### src/rtl/ex_pkg.sv
// Shared definitions for the multi-cycle execute stage: op codes, FSM states,
// and the EX/MEM write selector used by the top-level sequencer.
package ex_pkg;

    localparam int XLEN_DEF = 32;

    localparam logic [3:0] OP_ADD = 4'd0;
    localparam logic [3:0] OP_SUB = 4'd1;
    localparam logic [3:0] OP_AND = 4'd2;
    localparam logic [3:0] OP_ORR = 4'd3;
    localparam logic [3:0] OP_EOR = 4'd4;
    localparam logic [3:0] OP_LSL = 4'd5;
    localparam logic [3:0] OP_LSR = 4'd6;
    localparam logic [3:0] OP_MOV = 4'd7;
    localparam logic [3:0] OP_MUL = 4'd8;

    typedef enum logic {
        ST_IDLE = 1'b0,
        ST_MUL  = 1'b1
    } ex_state_e;

    typedef enum logic [1:0] {
        WR_HOLD   = 2'd0,
        WR_BUBBLE = 2'd1,
        WR_BUNDLE = 2'd2,
        WR_RESULT = 2'd3
    } p3_wr_e;

endpackage

### src/rtl/mul_iter.sv
// Iterative shift-add multiplier, one partial product per step; product
// shows the accumulator including the current step so the last step is usable directly.
module mul_iter #(
    parameter int XLEN = 32
) (
    input  logic            clk,
    input  logic            reset,
    input  logic            start,
    input  logic            step,
    input  logic            clear,
    input  logic [XLEN-1:0] a,
    input  logic [XLEN-1:0] b,
    output logic            done,
    output logic [XLEN-1:0] product
);
    localparam int CW = $clog2(XLEN);

    logic [XLEN-1:0] mcand;
    logic [XLEN-1:0] mplier;
    logic [XLEN-1:0] acc;
    logic [CW-1:0]   cnt;

    always_ff @(posedge clk or posedge reset) begin
        if (reset) begin
            mcand  <= '0;
            mplier <= '0;
            acc    <= '0;
            cnt    <= '0;
        end else if (clear) begin
            cnt <= '0;
        end else if (start) begin
            mcand  <= a;
            mplier <= b;
            acc    <= '0;
            cnt    <= '0;
        end else if (step) begin
            acc    <= product;
            mcand  <= mcand << 1;
            mplier <= mplier >> 1;
            cnt    <= cnt + 1'b1;
        end
    end

    assign product = acc + (mplier[0] ? mcand : '0);
    assign done    = (cnt == CW'(XLEN - 1));

endmodule

### src/rtl/ex_stage_mc.sv
// Execute stage with inline forwarding muxes and ALU, plus a two-state
// sequencer that stalls upstream while the iterative multiplier runs.
module ex_stage_mc
    import ex_pkg::*;
#(
    parameter int XLEN = XLEN_DEF,
    parameter int RIDX = 3,
    parameter int SDW  = 8
) (
    input  logic            clk,
    input  logic            reset,
    input  logic            p3_pipeline_regWrite,
    input  logic            EX_flush,
    input  logic            in_valid,
    input  logic [3:0]      p2_aluOp,
    input  logic            p2_aluSrcB,
    input  logic            p2_memRead,
    input  logic            p2_memWrite,
    input  logic [RIDX-1:0] p2_alu_rd,
    input  logic [RIDX-1:0] p2_mem_rd,
    input  logic [XLEN-1:0] p2_alu_reg_rn,
    input  logic [XLEN-1:0] p2_alu_reg_rm,
    input  logic [XLEN-1:0] p2_alu_imm,
    input  logic [XLEN-1:0] p2_mem_reg_rn,
    input  logic [XLEN-1:0] p2_mem_reg_rd,
    input  logic [XLEN-1:0] p2_mem_imm,
    input  logic [XLEN-1:0] fwd_1,
    input  logic [XLEN-1:0] fwd_2,
    input  logic [XLEN-1:0] fwd_3,
    input  logic [1:0]      f_alu_rn_sel,
    input  logic [1:0]      f_alu_rm_sel,
    input  logic [1:0]      f_mem_rn_sel,
    input  logic [1:0]      f_mem_rd_sel,
    output logic            ex_stall,
    output logic            p3_valid,
    output logic            p3_memRead,
    output logic            p3_memWrite,
    output logic [RIDX-1:0] p3_alu_rd,
    output logic [RIDX-1:0] p3_mem_rd,
    output logic [SDW-1:0]  p3_mem_reg_rd,
    output logic [XLEN-1:0] p3_alu_aluOut,
    output logic [XLEN-1:0] p3_mem_address,
    output logic            p3_flag_z,
    output logic            p3_flag_n,
    output logic            p3_flag_c,
    output logic            p3_flag_v
);
    localparam int SHW = $clog2(XLEN);

    function automatic logic [XLEN-1:0] fwd_mux(input logic [1:0] sel, input logic [XLEN-1:0] r,
                                                 input logic [XLEN-1:0] f1, input logic [XLEN-1:0] f2,
                                                 input logic [XLEN-1:0] f3);
        case (sel)
            2'd1:    return f1;
            2'd2:    return f2;
            2'd3:    return f3;
            default: return r;
        endcase
    endfunction

    logic [XLEN-1:0] alu_rn, alu_rm, alu_b, mem_rn, mem_addr;
    logic [SDW-1:0]  mem_st_data;
    logic [XLEN:0]   add_w, sub_w;
    logic [XLEN-1:0] alu_res;
    logic            alu_c, alu_v;

    assign alu_rn      = fwd_mux(f_alu_rn_sel, p2_alu_reg_rn, fwd_1, fwd_2, fwd_3);
    assign alu_rm      = fwd_mux(f_alu_rm_sel, p2_alu_reg_rm, fwd_1, fwd_2, fwd_3);
    assign mem_rn      = fwd_mux(f_mem_rn_sel, p2_mem_reg_rn, fwd_1, fwd_2, fwd_3);
    assign mem_st_data = SDW'(fwd_mux(f_mem_rd_sel, p2_mem_reg_rd, fwd_1, fwd_2, fwd_3));
    assign alu_b       = p2_aluSrcB ? p2_alu_imm : alu_rm;
    assign mem_addr    = mem_rn + p2_mem_imm;

    // Subtract as rn + ~b + 1 so the carry out is the no-borrow flag.
    assign add_w = {1'b0, alu_rn} + {1'b0, alu_b};
    assign sub_w = {1'b0, alu_rn} + {1'b0, ~alu_b} + {{XLEN{1'b0}}, 1'b1};

    always_comb begin
        alu_res = '0;
        alu_c   = 1'b0;
        alu_v   = 1'b0;
        case (p2_aluOp)
            OP_ADD: begin
                alu_res = add_w[XLEN-1:0];
                alu_c   = add_w[XLEN];
                alu_v   = (alu_rn[XLEN-1] == alu_b[XLEN-1]) && (alu_res[XLEN-1] != alu_rn[XLEN-1]);
            end
            OP_SUB: begin
                alu_res = sub_w[XLEN-1:0];
                alu_c   = sub_w[XLEN];
                alu_v   = (alu_rn[XLEN-1] != alu_b[XLEN-1]) && (alu_res[XLEN-1] != alu_rn[XLEN-1]);
            end
            OP_AND:  alu_res = alu_rn & alu_b;
            OP_ORR:  alu_res = alu_rn | alu_b;
            OP_EOR:  alu_res = alu_rn ^ alu_b;
            OP_LSL:  alu_res = alu_rn << alu_b[SHW-1:0];
            OP_LSR:  alu_res = alu_rn >> alu_b[SHW-1:0];
            OP_MOV:  alu_res = alu_b;
            default: alu_res = '0;
        endcase
    end

    ex_state_e       state_q, state_d;
    p3_wr_e          wr_sel;
    logic            mul_start, mul_step, mul_done;
    logic [XLEN-1:0] mul_product;

    mul_iter #(.XLEN(XLEN)) u_mul (
        .clk     (clk),
        .reset   (reset),
        .start   (mul_start),
        .step    (mul_step),
        .clear   (EX_flush),
        .a       (alu_rn),
        .b       (alu_b),
        .done    (mul_done),
        .product (mul_product)
    );

    always_ff @(posedge clk or posedge reset) begin
        if (reset) state_q <= ST_IDLE;
        else       state_q <= state_d;
    end

    always_comb begin
        state_d   = state_q;
        mul_start = 1'b0;
        mul_step  = 1'b0;
        wr_sel    = WR_HOLD;
        if (EX_flush) begin
            state_d = ST_IDLE;
            wr_sel  = WR_BUBBLE;
        end else if (p3_pipeline_regWrite) begin
            case (state_q)
                ST_IDLE: begin
                    if (in_valid && p2_aluOp == OP_MUL) begin
                        mul_start = 1'b1;
                        state_d   = ST_MUL;
                        wr_sel    = WR_BUBBLE;
                    end else begin
                        wr_sel = WR_BUNDLE;
                    end
                end
                ST_MUL: begin
                    mul_step = 1'b1;
                    if (mul_done) begin
                        state_d = ST_IDLE;
                        wr_sel  = WR_RESULT;
                    end else begin
                        wr_sel = WR_BUBBLE;
                    end
                end
                default: state_d = ST_IDLE;
            endcase
        end
    end

    assign ex_stall = !reset && (mul_start || (state_q == ST_MUL && !mul_done));

    // MEM lane of an accepted MUL is parked here until the product is ready.
    logic            cap_memRead, cap_memWrite;
    logic [RIDX-1:0] cap_alu_rd, cap_mem_rd;
    logic [SDW-1:0]  cap_mem_reg_rd;
    logic [XLEN-1:0] cap_mem_address;

    always_ff @(posedge clk or posedge reset) begin
        if (reset) begin
            cap_memRead     <= 1'b0;
            cap_memWrite    <= 1'b0;
            cap_alu_rd      <= '0;
            cap_mem_rd      <= '0;
            cap_mem_reg_rd  <= '0;
            cap_mem_address <= '0;
        end else if (mul_start) begin
            cap_memRead     <= p2_memRead;
            cap_memWrite    <= p2_memWrite;
            cap_alu_rd      <= p2_alu_rd;
            cap_mem_rd      <= p2_mem_rd;
            cap_mem_reg_rd  <= mem_st_data;
            cap_mem_address <= mem_addr;
        end
    end

    always_ff @(posedge clk or posedge reset) begin
        if (reset) begin
            p3_valid       <= 1'b0;
            p3_memRead     <= 1'b0;
            p3_memWrite    <= 1'b0;
            p3_alu_rd      <= '0;
            p3_mem_rd      <= '0;
            p3_mem_reg_rd  <= '0;
            p3_alu_aluOut  <= '0;
            p3_mem_address <= '0;
            p3_flag_z      <= 1'b0;
            p3_flag_n      <= 1'b0;
            p3_flag_c      <= 1'b0;
            p3_flag_v      <= 1'b0;
        end else begin
            case (wr_sel)
                WR_BUBBLE: begin
                    p3_valid    <= 1'b0;
                    p3_memRead  <= 1'b0;
                    p3_memWrite <= 1'b0;
                end
                WR_BUNDLE: begin
                    p3_valid       <= in_valid;
                    p3_memRead     <= p2_memRead & in_valid;
                    p3_memWrite    <= p2_memWrite & in_valid;
                    p3_alu_rd      <= p2_alu_rd;
                    p3_mem_rd      <= p2_mem_rd;
                    p3_mem_reg_rd  <= mem_st_data;
                    p3_alu_aluOut  <= alu_res;
                    p3_mem_address <= mem_addr;
                    p3_flag_z      <= (alu_res == '0);
                    p3_flag_n      <= alu_res[XLEN-1];
                    p3_flag_c      <= alu_c;
                    p3_flag_v      <= alu_v;
                end
                WR_RESULT: begin
                    p3_valid       <= 1'b1;
                    p3_memRead     <= cap_memRead;
                    p3_memWrite    <= cap_memWrite;
                    p3_alu_rd      <= cap_alu_rd;
                    p3_mem_rd      <= cap_mem_rd;
                    p3_mem_reg_rd  <= cap_mem_reg_rd;
                    p3_alu_aluOut  <= mul_product;
                    p3_mem_address <= cap_mem_address;
                    p3_flag_z      <= (mul_product == '0);
                    p3_flag_n      <= mul_product[XLEN-1];
                    p3_flag_c      <= 1'b0;
                    p3_flag_v      <= 1'b0;
                end
                default: ;
            endcase
        end
    end

endmodule

### config.mk
export PLATFORM = ihp-sg13g2
export DESIGN_NAME = ex_stage_mc
export DESIGN_NICKNAME = d
export VERILOG_FILES = /design/src/rtl/ex_pkg.sv /design/src/rtl/mul_iter.sv /design/src/rtl/ex_stage_mc.sv
export SDC_FILE = /design/constraint.sdc
export NUM_CORES = 1
export LEC_CHECK = 0
export ABC_AREA = 1
export BUFFER_PORTS_ARGS = -buffer_cell sg13g2_buf_2
export CAP_MARGIN = 0
export CORE_UTILIZATION = 45
export CTS_BUF_LIST = sg13g2_buf_8 sg13g2_buf_16
export CTS_CLUSTER_DIAMETER = 40
export DETAILED_ROUTE_END_ITERATION = 6
export PLACE_DENSITY = 0.8
export SYNTH_ARGS = -nofsm -noshare
export SYNTH_HDL_FRONTEND = slang
export SYNTH_SLANG_ARGS = --single-unit
### constraint.sdc
create_clock -name clk -period 4.4 [get_ports clk]
set_input_delay 0.22 -clock clk [delete_from_list [all_inputs] [get_ports clk]]
set_output_delay 0.22 -clock clk [all_outputs]
set_load 0.05 [all_outputs]
==> impl_metrics.tcl <==
set metrics [dict create \
    fillerInstances 5029 \
    dr.pass1.iters 5 \
    vias 27100 \
    clkLatencyLatePin_ns 0.28 \
    post-place-cells 3949 \
    fin_skew_ns 0.0141 \
    n_antenna_cell 0 \
    cts_made_buffers 53 \
    worstPathMaxFanout 8 \
    tap_cells 0 \
    finalSetupViolCount 0 \
    wire_per_inst_um 30.8 \
    clockBufferDepth 3 \
    path_common_cell "nand2_2" \
    dp_hpwl_um 104000 \
    synth-main-ff-cell "dfrbpq_1" \
    endpoint_kind "register" \
    synth_area_leader_cell "dfrbpq_1" \
    status "finished, final reports clean" \
    placementRows 77 \
    grt_overflow 0 \
    rsz0062_at_grt "no" \
    ios 400 \
    synth_cell_types 37 \
    die_area_um2 110000 \
    ys_seq_area_frac 0.290 \
    worstPathArrival_ns 4.22 \
    cpLargestDelayFamily "simple AND/OR/NAND/NOR gates" \
    finalSetupTns_ns 0 \
    ys_warn_count 1 \
    grt_pass1_vias 25400 \
    path_buf_inv 3 \
    multiInputGateArea_um2 23800 \
    area_growth_pct 17.7 \
    synth_top_area_share 0.290 \
    place_area_um2 43300 \
    avgSynthCellArea_um2 11.4 \
    cts_tree "done" \
    hold_viol 0 \
    grt_max_degree 9 \
    postCtsHoldBufs 0 \
    htreeDepth 3 \
    port_buffers 375 \
    final_layout_size_suffix_gt1_frac 0.151 \
    max_freq_mhz 247 \
    cp_data_required_time_ns 4.57 \
    finalPower_mw 9.56 \
    crit_type "input pin to register" \
    synth.top_cells.by_area "dfrbpq_1 29%, nand2_1 11%, o21ai_1 8.8%" \
    pre_cts_ws_ns 0.215 \
    drv_fanout 0 \
    postCtsSetupBuffers 0 \
    final_area_um2 46500 \
    netlist_area_um2 39500 \
    hp-class "input pin to register" \
    final_util 0.540 \
    fin_nets 4318 \
    p_per_area_nw_per_um2 206 \
    cts_resized 0 \
    gr-usage-all-layers 0.142 \
    coreArea_um2 86100 \
    synthCells 3463 \
    start_util 0.459 \
    p_leak_nw 2740 \
    vias_per_cell 6.71 \
    die_w_um 331 \
    startpoint_type "input pin" \
    gp_congestion 0.660 \
    slew_viol_final 0 \
    drt_wl_total_um 124000 \
    tightestPinTransition_ns 0.672 \
    ant_nets 0 \
    ff2ff_setup_slack_ns 0.38 \
    remaining_drc_errors 0 \
    critPathMaxStageDelay_ns 0.21 \
    slew_headroom 0.732 \
    timing.final.crit_share 0.920 \
    cap_violations 0 \
    period_needed_ns 4.05 \
    root_buffer "buf_16" \
    crit_slowest_cell "buf_1" \
    stdcell_count 4037 \
    ff_latch_area_um2 11500 \
    drtIter0Drc 2287 \
    postLayoutSetupSlackWorst_ns 0.351 \
    syn_nets 3777 \
    vdd_drop_max_mv 10.1 \
    antenna_found_initial 0 \
    fp.dieH_um 331 \
    cts.sinks 234 \
    synth.ff_latch_count 234 \
    clk_pin_slew_worst_paths_ns 0.02 \
    grt_pass1_wl_um 180000 \
    hold_ws_ns 0.123 \
]
## synth_stat cells, types with 2 or more instances
library cell  number
and2_1            43
a21oi_1          239
a221oi_1          65
nor2_2            19
buf_8             15
mux2_1            24
nand4_1           21
inv_2             15
xnor2_1           41
nand3b_1           6
nor3_1            36
nand2_2           89
buf_2             26
dfrbpq_1         234
nand3_1          235
a21o_1            15
inv_4              2
nor4_1            10
a21oi_2            3
a22oi_1          216
o21ai_1          381
xor2_1            21
inv_1            354
nand2_1          622
buf_4             13
buf_16             2
nor2_1           357
buf_1            180
nor2b_1           44
and3_1            27
nand2b_1         102
## layout make-up
| type | instances | share of cell area |
|---|---|---|
| Clock inverter | 19 | 0.00316 |
| Sequential cell | 234 | 0.247 |
| Clock buffer | 69 | 0.0641 |
| Timing Repair Buffer | 722 | 0.130 |
| Multi-Input combinational cell | 2622 | 0.512 |
| Inverter | 371 | 0.0443 |
## cell families after synthesis
kind of cell,synth area share
muxes,0.0110
buffers and inverters,0.107
DFF,0.290
AOI/OAI and AO/OA,0.232
and+or+nand+nor,0.337
xor gates and xnor gates,0.0228
## cell usage in the layout, fill, tap and decap left out, types with 3 or more instances in the layout
master / instances
nand3b_1: 6
nor4_1: 10
buf_2: 388
nand2_1: 622
nand4_1: 21
and2_1: 43
buf_4: 5
inv_4: 8
nor2_2: 19
nand3_1: 235
dfrbpq_1: 234
nand2_2: 89
nand2b_1: 102
a221oi_1: 65
o21ai_1: 381
a21o_1: 15
buf_16: 62
nor3_1: 36
nor2b_1: 44
nor2_1: 357
a21oi_2: 3
inv_2: 21
buf_8: 10
inv_1: 361
mux2_1: 24
a21oi_1: 239
a22oi_1: 216
xnor2_1: 41
and3_1: 27
buf_1: 326
xor2_1: 21
## worst paths after layout
path | start | endpoint | cells past startpoint
max | f_alu_rm_sel[0] | p3_flag_z | 50
min | p2_mem_rd[0] | cap_mem_rd[0] | 3
max reg2reg | u_mul.mplier[0] | p3_flag_z | 44
min reg2reg | u_mul.acc[25] | u_mul.acc[25] | 2
max in group asynchronous | reset | u_mul.mplier[10] | 6
min in group asynchronous | reset | cap_memWrite | 3
## report_power, final
part / internal [mW] / switching, mW
sequential: 3.51 / 0.188
combinational: 0.939 / 1.89
clock: 2.18 / 0.850
total: 6.63 / 2.93
## worst register-to-register path, delay by kind of cell, from the launching register on
| kind | cells | stage delay (ns) |
|---|---|---|
| buffers and inverters | 1 | 0.18 |
| DFF | 1 | 0.24 |
| AOI/OAI and AO/OA | 1 | 0.18 |
| and+or+nand+nor | 42 | 3.35 |
## flip-flops by register name, indices dropped and copies added, names as in the netlist, 5 cells and up
signal / count
cap_mem_address: 32
p3_alu_aluOut: 32
p3_mem_address: 32
u_mul.acc: 32
u_mul.mcand: 32
u_mul.mplier: 32
cap_mem_reg_rd: 8
p3_mem_reg_rd: 8
u_mul.cnt: 5
## metal layers
metal   global-route usage  wire length, um  up-vias
Metal1                   -                -    12900
Metal2               0.311            52100    12400
Metal3               0.248            58900     1641
Metal4              0.0134            12200      107
Metal5             0.00259             1180        -
(Power assumes the default switching activity.)
